$ cat src/rtl/uart_tx_arb.sv
// Round-robin arbiter sharing one UART transmitter among N_REQ byte-stream requesters with message locking.
// Optional forced release of an idle lock is enabled by defining UART_ARB_TIMEOUT_EN.
module uart_tx_arb #(
  parameter int N_REQ       = 4,
  parameter int TIMEOUT_CYC = 4096
) (
  input  logic               clk,
  input  logic               reset,
  input  logic [N_REQ-1:0]   req,
  input  logic [8*N_REQ-1:0] req_data,
  input  logic [N_REQ-1:0]   req_last,
  output logic [N_REQ-1:0]   req_ack,
  output logic [N_REQ-1:0]   grant,
  output logic               tx_start,
  output logic [7:0]         tx_data,
  input  logic               tx_busy,
  output logic               arb_busy,
  output logic               timeout_err
);

  localparam int IDX_W = $clog2(N_REQ);
  localparam logic [N_REQ-1:0] ONE_HOT0 = {{(N_REQ-1){1'b0}}, 1'b1};

  if (N_REQ < 2 || N_REQ > 8 || TIMEOUT_CYC < 2) begin : g_param_check
    $error("uart_tx_arb: N_REQ must be 2..8 and TIMEOUT_CYC at least 2");
  end

  typedef enum logic [2:0] {
    ST_IDLE      = 3'd0,
    ST_GRANT     = 3'd1,
    ST_SEND      = 3'd2,
    ST_WAIT_BUSY = 3'd3,
    ST_WAIT_DONE = 3'd4
  } state_t;

  state_t             state_r;
  state_t             state_next_s;
  logic [N_REQ-1:0]   grant_r;
  logic [IDX_W-1:0]   gidx_r;
  logic [IDX_W-1:0]   ptr_r;
  logic [7:0]         tx_data_r;
  logic               last_r;
  logic               timeout_err_r;
  logic [IDX_W-1:0]   pick_s;
  logic               any_req_s;
  logic               req_g_s;
  logic               timeout_hit_s;
  logic               tx_start_s;
  logic [N_REQ-1:0]   req_ack_s;
  logic               arb_busy_s;

  // Scan upward from ptr+1 with wrap; iterating downward lets the nearest set bit win.
  function automatic logic [IDX_W-1:0] rr_pick(input logic [N_REQ-1:0] r,
                                               input logic [IDX_W-1:0] p);
    logic [IDX_W-1:0] sel;
    logic [IDX_W-1:0] idx;
    sel = p;
    for (int k = N_REQ; k >= 1; k--) begin
      idx = IDX_W'((int'(p) + k) % N_REQ);
      if (r[idx]) begin
        sel = idx;
      end else begin
        sel = sel;
      end
    end
    return sel;
  endfunction

  // Arbitration pick and owner request decode.
  always_comb begin
    pick_s    = rr_pick(req, ptr_r);
    any_req_s = |req;
    req_g_s   = req[gidx_r];
  end

`ifdef UART_ARB_TIMEOUT_EN
  localparam int CNT_W = $clog2(TIMEOUT_CYC) + 1;
  logic [CNT_W-1:0] tout_cnt_r;

  // Counts idle cycles of a locked owner; cleared whenever a byte is taken or the lock ends.
  always_ff @(posedge clk) begin
    if (reset) begin
      tout_cnt_r <= {CNT_W{1'b0}};
    end else if (state_r == ST_GRANT && !req_g_s && !timeout_hit_s) begin
      tout_cnt_r <= tout_cnt_r + {{(CNT_W-1){1'b0}}, 1'b1};
    end else if (state_r == ST_GRANT) begin
      tout_cnt_r <= {CNT_W{1'b0}};
    end else begin
      tout_cnt_r <= tout_cnt_r;
    end
  end

  // Forced release once the owner has idled for TIMEOUT_CYC cycles.
  always_comb begin
    timeout_hit_s = (state_r == ST_GRANT) && !req_g_s &&
                    (tout_cnt_r == CNT_W'(TIMEOUT_CYC - 1));
  end
`else
  // Without forced release the lock is held indefinitely.
  always_comb begin
    timeout_hit_s = 1'b0;
  end
`endif

  // State register.
  always_ff @(posedge clk) begin
    if (reset) begin
      state_r <= ST_IDLE;
    end else begin
      state_r <= state_next_s;
    end
  end

  // Next-state decode.
  always_comb begin
    state_next_s = state_r;
    case (state_r)
      ST_IDLE: begin
        if (any_req_s) begin
          state_next_s = ST_GRANT;
        end else begin
          state_next_s = ST_IDLE;
        end
      end
      ST_GRANT: begin
        if (req_g_s) begin
          state_next_s = ST_SEND;
        end else if (timeout_hit_s) begin
          state_next_s = ST_IDLE;
        end else begin
          state_next_s = ST_GRANT;
        end
      end
      ST_SEND: begin
        state_next_s = ST_WAIT_BUSY;
      end
      ST_WAIT_BUSY: begin
        if (tx_busy) begin
          state_next_s = ST_WAIT_DONE;
        end else begin
          state_next_s = ST_WAIT_BUSY;
        end
      end
      ST_WAIT_DONE: begin
        if (tx_busy) begin
          state_next_s = ST_WAIT_DONE;
        end else if (last_r) begin
          state_next_s = ST_IDLE;
        end else begin
          state_next_s = ST_GRANT;
        end
      end
      default: begin
        state_next_s = ST_IDLE;
      end
    endcase
  end

  // Output decode from state and registered owner only.
  always_comb begin
    tx_start_s = 1'b0;
    req_ack_s  = {N_REQ{1'b0}};
    arb_busy_s = (state_r != ST_IDLE);
    case (state_r)
      ST_SEND: begin
        tx_start_s = 1'b1;
        req_ack_s  = grant_r;
      end
      default: begin
        tx_start_s = 1'b0;
        req_ack_s  = {N_REQ{1'b0}};
      end
    endcase
  end

  // Owner, rotation pointer, byte capture and timeout pulse.
  always_ff @(posedge clk) begin
    if (reset) begin
      grant_r       <= {N_REQ{1'b0}};
      gidx_r        <= {IDX_W{1'b0}};
      ptr_r         <= IDX_W'(N_REQ - 1);
      tx_data_r     <= 8'h00;
      last_r        <= 1'b0;
      timeout_err_r <= 1'b0;
    end else begin
      timeout_err_r <= 1'b0;
      case (state_r)
        ST_IDLE: begin
          if (any_req_s) begin
            grant_r <= ONE_HOT0 << pick_s;
            gidx_r  <= pick_s;
          end else begin
            grant_r <= {N_REQ{1'b0}};
          end
        end
        ST_GRANT: begin
          if (req_g_s) begin
            tx_data_r <= req_data[{gidx_r, 3'b000} +: 8];
            last_r    <= req_last[gidx_r];
          end else if (timeout_hit_s) begin
            grant_r       <= {N_REQ{1'b0}};
            ptr_r         <= gidx_r;
            timeout_err_r <= 1'b1;
          end else begin
            grant_r <= grant_r;
          end
        end
        ST_WAIT_DONE: begin
          if (!tx_busy && last_r) begin
            grant_r <= {N_REQ{1'b0}};
            ptr_r   <= gidx_r;
          end else begin
            grant_r <= grant_r;
          end
        end
        default: begin
          grant_r <= grant_r;
        end
      endcase
    end
  end

  assign grant       = grant_r;
  assign req_ack     = req_ack_s;
  assign tx_start    = tx_start_s;
  assign tx_data     = tx_data_r;
  assign arb_busy    = arb_busy_s;
  assign timeout_err = timeout_err_r;

endmodule

$ cat config.mk
export PLATFORM = ihp-sg13g2
export DESIGN_NAME = uart_tx_arb
export DESIGN_NICKNAME = d
export VERILOG_FILES = /design/src/rtl/uart_tx_arb.sv
export SDC_FILE = /design/constraint.sdc
export NUM_CORES = 1
export LEC_CHECK = 0
export BUFFER_PORTS_ARGS = -buffer_cell sg13g2_buf_4
export CAP_MARGIN = 25
export CORE_MARGIN = 24
export CORE_UTILIZATION = 54
export DETAILED_ROUTE_END_ITERATION = 12
export PLACE_DENSITY = 0.87
export SLEW_MARGIN = 30
export SYNTH_ARGS = -nofsm -noshare
export SYNTH_HDL_FRONTEND = slang
export SYNTH_SLANG_ARGS = --single-unit
export TNS_END_PERCENT = 100
$ cat constraint.sdc
create_clock -name clk -period 1.8 [get_ports clk]
set_input_delay 0.09 -clock clk [delete_from_list [all_inputs] [get_ports clk]]
set_output_delay 0.09 -clock clk [all_outputs]
set_load 0.01 [all_outputs]
Word level (Yosys, flattened, before mapping) --
Cells that the tools add are included. W data, S select, Z words.
Cells by class: shift operators 2, $lt $le $gt $ge 5, muxes and demuxes 27, $add $sub $neg 4, reduce and logical (&&, ||, !) cells 10, equality and inequality tests 5
Operators with widths (count):
- $shiftx A32 B6 Y8 | 1
- $lt A2 B3 Y1 const B | 5
- $pmux W3 S5 | 1
- $bmux W1 S2 | 6
- $mux W4 | 3
- $mux W2 | 5
- $mux W1 | 9
- $pmux W4 S2 | 1
- $reduce_and A2 Y1 | 4
- $eq A3 B2 Y1 const B | 2
- $mux W3 | 2
- $add A2 B1 Y2 const B | 2
- $add A2 B2 Y2 const B | 2
- $reduce_or A4 Y1 | 1
- $shl A1 B2 Y4 const A | 1
- $eq A3 B1 Y1 const B | 1
- $eq A3 B3 Y1 const B | 1
- $logic_not A3 Y1 | 1
- $reduce_bool A3 Y1 | 1
- $ne A2 B2 Y1 const B | 1
- $reduce_bool A2 Y1 | 1
- $logic_and A1 B1 Y1 | 1
- $logic_not A1 Y1 | 1
Storage, ports and cells: input bits 43, logic and storage cells 59, register bits after elaboration 20, output and inout port bits 19

Logic depth before layout (Yosys ltp) --
Gate-level depths: netlist of the first run.
word-level depth 10, depth in mapped cells 6, depth with buffers taken out 4

Least setup slack after synthesis of the first run --
No wires, ideal clock.
path type register -> register, from register gidx_r[0], to register last_r, setup slack 0.877 ns, arrival time 0.791 ns, period minus slack after synthesis 0.923 ns, cell stages (with the launch flop) 6, buffers on the path 2, cell sequence dfrbpq_1 buf_8 buf_2 mux4_1 nand2_2 a21oi_2
Between the ends: longest elaborated chain between the ends 3
RTL lines:
- start: declaration | line 39 | logic [IDX_W-1:0] gidx_r;
- start signal: assignment | line 180 | gidx_r <= {IDX_W{1'b0}};
- start signal: assignment | line 191 | gidx_r <= pick_s;
- $bmux W1 S2 | line 73 | req_g_s = req[gidx_r];
- $mux W1 (implied by the code) | line 73
- $reduce_and A2 Y1 (no source line)
- end signal: assignment | line 199 | last_r <= req_last[gidx_r];
- end: declaration | line 42 | logic last_r;
Parallel ways exist; a longest one is shown, timed or not. The select of a mux whose other input is x is not followed. A chain may end at the register's enable or synchronous reset.

Worst setup path in the final report of the first run --
from register state_r[2], to output port req_ack[1]
Between the ends: longest elaborated chain between the ends 2
RTL lines:
- start: declaration | line 36 | state_t state_r;
- start signal: assignment | line 110 | state_r <= state_next_s;
- $eq A3 B2 Y1 | line 164 | case (state_r)
- $mux W4 | line 164
- end: declaration | line 12 | output logic [N_REQ-1:0] req_ack,
Every way passes these cells.

==> reports/metrics.yaml, run 1 <==
status: "completed"
fin_cells: 221
slowest_delay_ps: 200
critPathBufInv: 2
finClkSkew_ps: 4.05
grt_max_degree: 9
worst-setup-path-type: "reg2out"
viasPerCell: 5.69
min-delay-start: "reset"
root_buffer: "buf_2"
grtUsageTotal_pct: 6.60
p_sw_share_pct: 22.9
initial_core_util_pct: 56.9
crit_chain: "buf_1, nand2b_1, nor2_1, and2_1, buf_4"
setup_tns_ps: 0
die_y_um: 116
cts_resized: 0
finalSetupViolations: 0
drc_errors: 0
holdBufCountCts: 0
place_congestion: 0.501
cell_internal_pwr_uw: 916
rrSetupSlack_ps: 610
rows: 17
slowest_stage: "nor2_1"
power_density_mw_per_mm2: 343
reg2reg_from: "gidx_r[0]"
finalCriticalPeriod_ps: 1210
totalWireLength_mm: 6.35
ys_types: 31
coreArea_mm2: 0.00435
dr_wl_metal4_um: 219
p_sw_uw: 273
hold_viol_final: 0
r2r_end: "tx_data[0]"
clock_latency_ps: 190
n_tap_cell: 0
syn_to_final_growth_pct: 39.9
metal3WireLength_mm: 2.03
wl_metal2_mm: 4.10
r2r_cells: 4
timing.final.crit_share_pct: 67.4
cts_tree: "built"
postCtsSetupRepairBufs: 0
end_kind: "primary output"
multi_input_area_mm2: 0.00134
syn_inst: 140
netlist_area_mm2: 0.00248
min_to: "last_r"
seq_area_frac_synth_pct: 39.6
leakage_nw: 82.7
pwr-share-clk_pct: 12.4
fmax_mhz: 825
dr.pass1.iters: 4
rsz0062_at_grt: "false"
cts.sinks: 20
cts.clk_slew.worst_paths_ps: 50
ys_ff_latch: 20
cp.required_ps: 1710
diodes: 0
drt.antenna.violating_nets: 0
wire_per_inst_um: 28.7
vias: 1257
grt_pass1_vias: 1285
die_area_mm2: 0.0134
ir_drop_v: 0.00550
worst_slew_pin_slew_ps: 382
dpl.hpwl_mm: 5.56
critPathTopFamily: "simple AND/OR/NAND/NOR gates"
die_w_um: 116
seq_area_um2: 980
crit_arrival_ps: 1120
drt_iter0_drc: 81
slew_viol_final: 0
fillers: 184
gr-total-overflow: 0
io_buffers: 60
grt_first_pass_wirelength_mm: 9.66
drive_gt1_share_pct: 39.8
p_comb_share_pct: 30.5
whs_path_depth: 2
hold_class: "in2reg"
cts_buffer_depth: 2
p_seq_share_pct: 57.2
cp-start-kind: "flip-flop"
drv_fanout: 0
synth.avg_cell_area_um2: 17.7
maxCapViolations: 0
antenna_found_initial: 0
io-pin-count: 62
layout.nets: 266
dp.cells: 216
cts_buffers: 5
h-tree-depth: 2
cp_max_fo: 8
slew_headroom_pct: 84.8
ys_warn_count: 1
## kinds of logic after synthesis
| family | Yosys count | share of synthesized area, % |
|---|---|---|
| flops | 20 | 39.6 |
| buf+inv | 14 | 5.57 |
| other cells | 2 | 0.586 |
| mux | 10 | 15.4 |
| simple gates | 67 | 26.4 |
| compound gates | 27 | 12.5 |
## worst reg2reg max path: cells and delay by family (launching register included)
kind | cells | stage delay, ps
DFF | 1 | 280
and+or+nand+nor | 1 | 50
AOI/OAI and AO/OA | 1 | 50
buffers and inverters | 1 | 360
muxes | 1 | 330
## per-stage QoR
stage	hold slack, ps	power [mW]	util (%)	worst slack [ps]	cell area [um^2]
floorplan	146	0.928	-	877	2610
global placement	246	1.04	78.6	647	3420
detailed placement	251	1.05	78.6	612	3420
CTS	45.5	1.19	79.6	593	3460
global route	37.1	1.24	79.6	490	3460
finish	53.2	1.19	79.6	588	3460
## worst max-delay path by stage
stage,startpoint,to,slack (ps),cells after the start
after floorplan,gidx_r[0],last_r,880,5
after global placement,gidx_r[0],tx_data[4],650,4
after detailed placement,gidx_r[0],tx_data[0],610,4
after CTS,gidx_r[0],tx_data[0],590,4
after global routing,state_r[2],req_ack[3],490,5
final,state_r[2],req_ack[1],590,5
## area by class of cell
| cell class | instances | area share, % |
|---|---|---|
| Inverter | 5 | 0.786 |
| Sequential cell | 20 | 28.3 |
| Clock buffer | 5 | 1.31 |
| Tie cell | 21 | 4.40 |
| Multi-Input combinational cell | 104 | 38.8 |
| Timing Repair Buffer | 66 | 26.4 |
## power groups by stage
stage | sequential [mW] | combinational [mW] | clock (mW)
after detailed placement | 0.689 | 0.362 | 0
after floorplan | 0.683 | 0.245 | 0
after CTS | 0.679 | 0.363 | 0.152
after global placement | 0.686 | 0.351 | 0
final | 0.680 | 0.362 | 0.147
after global routing | 0.681 | 0.391 | 0.169
## sequential cells by signal, summed over array words and instances (netlist names)
name     flops
tx_data      8
grant        4
state_r      3
gidx_r       2
ptr_r        2
last_r       1
## metal layers
metal / global-route usage, % / share of wire [%] / vias to the layer above
Metal5: 0 / 0 / -
Metal3: 7.73 / 32 / 41
Metal1: - / - / 663
Metal4: 0 / 3.5 / 0
Metal2: 20.3 / 65 / 553
## synthesized netlist by cell type (all sizes together)
library cell	count	area, um^2
or2	4	38.1
and3	3	38.1
and2	6	54.4
nor2b	3	30.8
mux4	10	381
a221oi	1	14.5
nand2	21	185
nor4	3	54.4
nor3	5	52.6
a21oi	14	176
buf	9	111
tiehi	1	7.26
tielo	1	7.26
dfrbpq	20	980
inv	5	27.2
nand2b	9	81.6
a21o	2	25.4
a22oi	1	10.8
nor2	3	21.8
o21ai	9	81.6
or3	2	25.4
nand3	8	72.6
## placed cells by master, fill, tap and decap left out, types with 3 or more instances in the layout
master,synthesis,final
tiehi,1,20
nand2b_1,9,9
buf_1,3,6
inv_1,5,5
a21oi_2,9,9
and3_1,3,3
mux4_1,10,10
o21ai_1,9,9
nor2_1,3,3
nand2_2,9,9
buf_2,3,5
dfrbpq_1,20,20
nand3_1,8,8
buf_4,1,60
and2_1,6,6
nor3_1,4,4
nand2_1,12,12
a21oi_1,5,5
or2_1,3,3
Power figures use the tool's default switching activity.
==> run 2, diff against run 1 <==
--- a/config.mk
+++ b/config.mk
@@ -5,12 +5,13 @@
 export SDC_FILE = /design/constraint.sdc
 export NUM_CORES = 1
 export LEC_CHECK = 0
+export ABC_AREA = 1
 export BUFFER_PORTS_ARGS = -buffer_cell sg13g2_buf_4
 export CAP_MARGIN = 25
 export CORE_MARGIN = 24
-export CORE_UTILIZATION = 54
+export CORE_UTILIZATION = 46
 export DETAILED_ROUTE_END_ITERATION = 12
-export PLACE_DENSITY = 0.87
+export PLACE_DENSITY = 0.78
 export SLEW_MARGIN = 30
 export SYNTH_ARGS = -nofsm -noshare
 export SYNTH_HDL_FRONTEND = slang
==> constraint.sdc (replaced) <==
create_clock -name clk -period 1 [get_ports clk]
set_input_delay 0.05 -clock clk [delete_from_list [all_inputs] [get_ports clk]]
set_output_delay 0.05 -clock clk [all_outputs]
set_load 0.01 [all_outputs]
==> reports/metrics.yaml, run 2 <==
multi_input_area_mm2: 0.00150
drt.antenna.violating_nets: 0
synth_top_cells_by_count: "31 x nand2_1, 30 x a21oi_1, 22 x inv_1"
rows: 19
final_common_cell: "buf_4"
dpl.hpwl_mm: 5.70
viasPerCell: 5.14
syn_inst: 205
coreArea_mm2: 0.00545
critPathBufInv: 2
crit_start: "ptr_r[0]"
slowest_delay_ps: 240
die_w_um: 124
h-tree-depth: 2
hold_class: "in2reg"
slew_viol_final: 0
ys_types: 23
end_kind: "flip-flop"
maxCapViolations: 0
grt_first_pass_wirelength_mm: 10.2
drv_fanout: 0
synth_area_leaders: "dfrbpq_1 37%, a21oi_1 10%, nand2_1 8.4%, o21ai_1 6.5%, mux2_1 6.1%"
initial_core_util_pct: 48.9
gr-total-overflow: 0
grt_pass1_vias: 1682
seq_area_frac_synth_pct: 36.8
n_tap_cell: 0
stdcell_area_mm2: 0.00405
cts.sinks: 20
timing.final.crit_share_pct: 105
finClkSkew_ps: 5.57
drc_errors: 0
netlist_area_mm2: 0.00267
finalCriticalPeriod_ps: 1050
io_buffers: 60
hold_viol_final: 0
yosysTopAreaCellShare_pct: 36.8
dr_wl_metal4_um: 77
violations: "negative setup slack"
die_y_um: 124
reg2reg_from: "ptr_r[0]"
yosysTopAreaCell: "dfrbpq_1"
cts_tree: "built"
wl_metal2_mm: 3.60
worst_slew_pin_slew_ps: 200
ys_ff_latch: 20
diodes: 0
slowest_stage: "dfrbpq_2"
io-pin-count: 62
ys.flop_type: "dfrbpq_1"
clock_latency_ps: 190
fmax_mhz: 954
min_to: "grant[0]"
cts_buffer_depth: 2
r2r_cells: 7
synth.avg_cell_area_um2: 13.0
finalPower_mw: 2.75
min-delay-start: "reset"
place_area_mm2: 0.00377
crit_arrival_ps: 1110
antenna_found_initial: 0
final_cell_mix: "65 x buf_4, 27 x a21oi_1, 26 x buf_1"
grt_max_degree: 9
drive_gt1_share_pct: 34.0
dr.pass1.iters: 4
rsz0062_at_grt: "true"
r2r_end: "grant[3]"
cts_buffers: 5
slew_headroom_pct: 92.0
fin_util_pct: 74.4
largest_reg_flops: 8
crit_chain: "xor2_1, buf_1, nand2_1, nand3_1, buf_1, nand3_1, a21oi_1"
leakage_nw: 117
ys_warn_count: 1
vias: 1620
syn_to_final_growth_pct: 52.1
cp_max_fo: 4
drt_iter0_drc: 59
worst-setup-path-type: "reg2reg"
cp-start-kind: "flip-flop"
power_density_mw_per_mm2: 678
ir_drop_v: 0.00630
cts.clk_slew.worst_paths_ps: 40
layout.nets: 360
rrSetupSlack_ps: -50
status: "complete, but fails checks"
seq_area_um2: 983
root_buffer: "buf_4"
grtUsageTotal_pct: 5.80
finalSetupViolations: 6
wire_per_inst_um: 21.3
whs_path_depth: 2
metal3WireLength_mm: 3.03
totalWireLength_mm: 6.71
critPathTopFamily: "flip-flops"
yosysMostFrequentCell: "nand2_1"
die_area_mm2: 0.0154
cp.required_ps: 1070
holdBufCountCts: 0
postLayoutSetupSlackWorst_ps: -48.1
place_congestion: 0.553
fillers: 273
## run 2: changes by cell type after synthesis, sizes merged, moves of 4 or more
cell,before,now
inv,5,24
a21oi,14,31
nand2,21,33
a22oi,1,11
mux4,10,0
o21ai,9,19
mux2,0,9
nor2,3,12
and2,6,0
or2,4,0
## run 2: cell families after synthesis
family | count (synthesis) | synth area share (%)
simple gates | 77 | 23.4
buf+inv | 34 | 10.3
compound gates | 61 | 21.7
xor+xnor | 2 | 1.09
flops | 20 | 36.8
other cells | 2 | 0.545
mux | 9 | 6.13
## run 2: worst max path at each step
| stage | to | slack (ps) | depth (start not counted) |
|---|---|---|---|
| after global routing | grant[1] | -150 | 9 |
| after global placement | gidx_r[0] | -40 | 11 |
| after floorplan | grant[0] | 20 | 8 |
| after CTS | grant[0] | -30 | 9 |
| final | grant[3] | -50 | 7 |
| after detailed placement | gidx_r[0] | -70 | 11 |
## run 2: metal layers
metal | vias up | track usage, % | share of wire, %
Metal5 | - | 0 | 0
Metal4 | 0 | 0 | 1.1
Metal3 | 22 | 9.72 | 45
Metal2 | 698 | 13.9 | 54
Metal1 | 900 | - | -
## run 2: what timing repair did
| action | 4_1_cts | 5_1_grt |
|---|---|---|
| resized for setup | 11 | 28 |
| pin swaps | 3 | 15 |
| endpoints found under the setup margin | 20 | 24 |
| setup buffers | 0 | 4 |
## run 2: final cells by class
class | instances | area share [%]
clock buffers | 5 | 1.79
flip-flops and latches | 20 | 24.3
repair buffers | 96 | 29.8
tie cells | 21 | 3.76
multi-input cells | 149 | 36.9
inverters | 24 | 3.49
## run 2: metrics by stage
step | setup WS, ps | hold WS, ps | setup TNS (ps) | instances
global placement | -40.8 | 208 | -142 | 306
floorplan | 20.2 | 103 | 0 | 224
detailed placement | -70.5 | 208 | -316 | 306
finish | -48.1 | 12.5 | -192 | 315
global route | -152 | 7.81 | -1200 | 315
CTS | -27.2 | 9.34 | -48.9 | 311
## run 2: where the power goes
group | total, mW | internal, mW | switching [mW]
logic | 1.04 | 0.542 | 0.502
registers | 1.34 | 1.27 | 0.0696
clock network | 0.363 | 0.184 | 0.179
total | 2.75 | 2.00 | 0.750
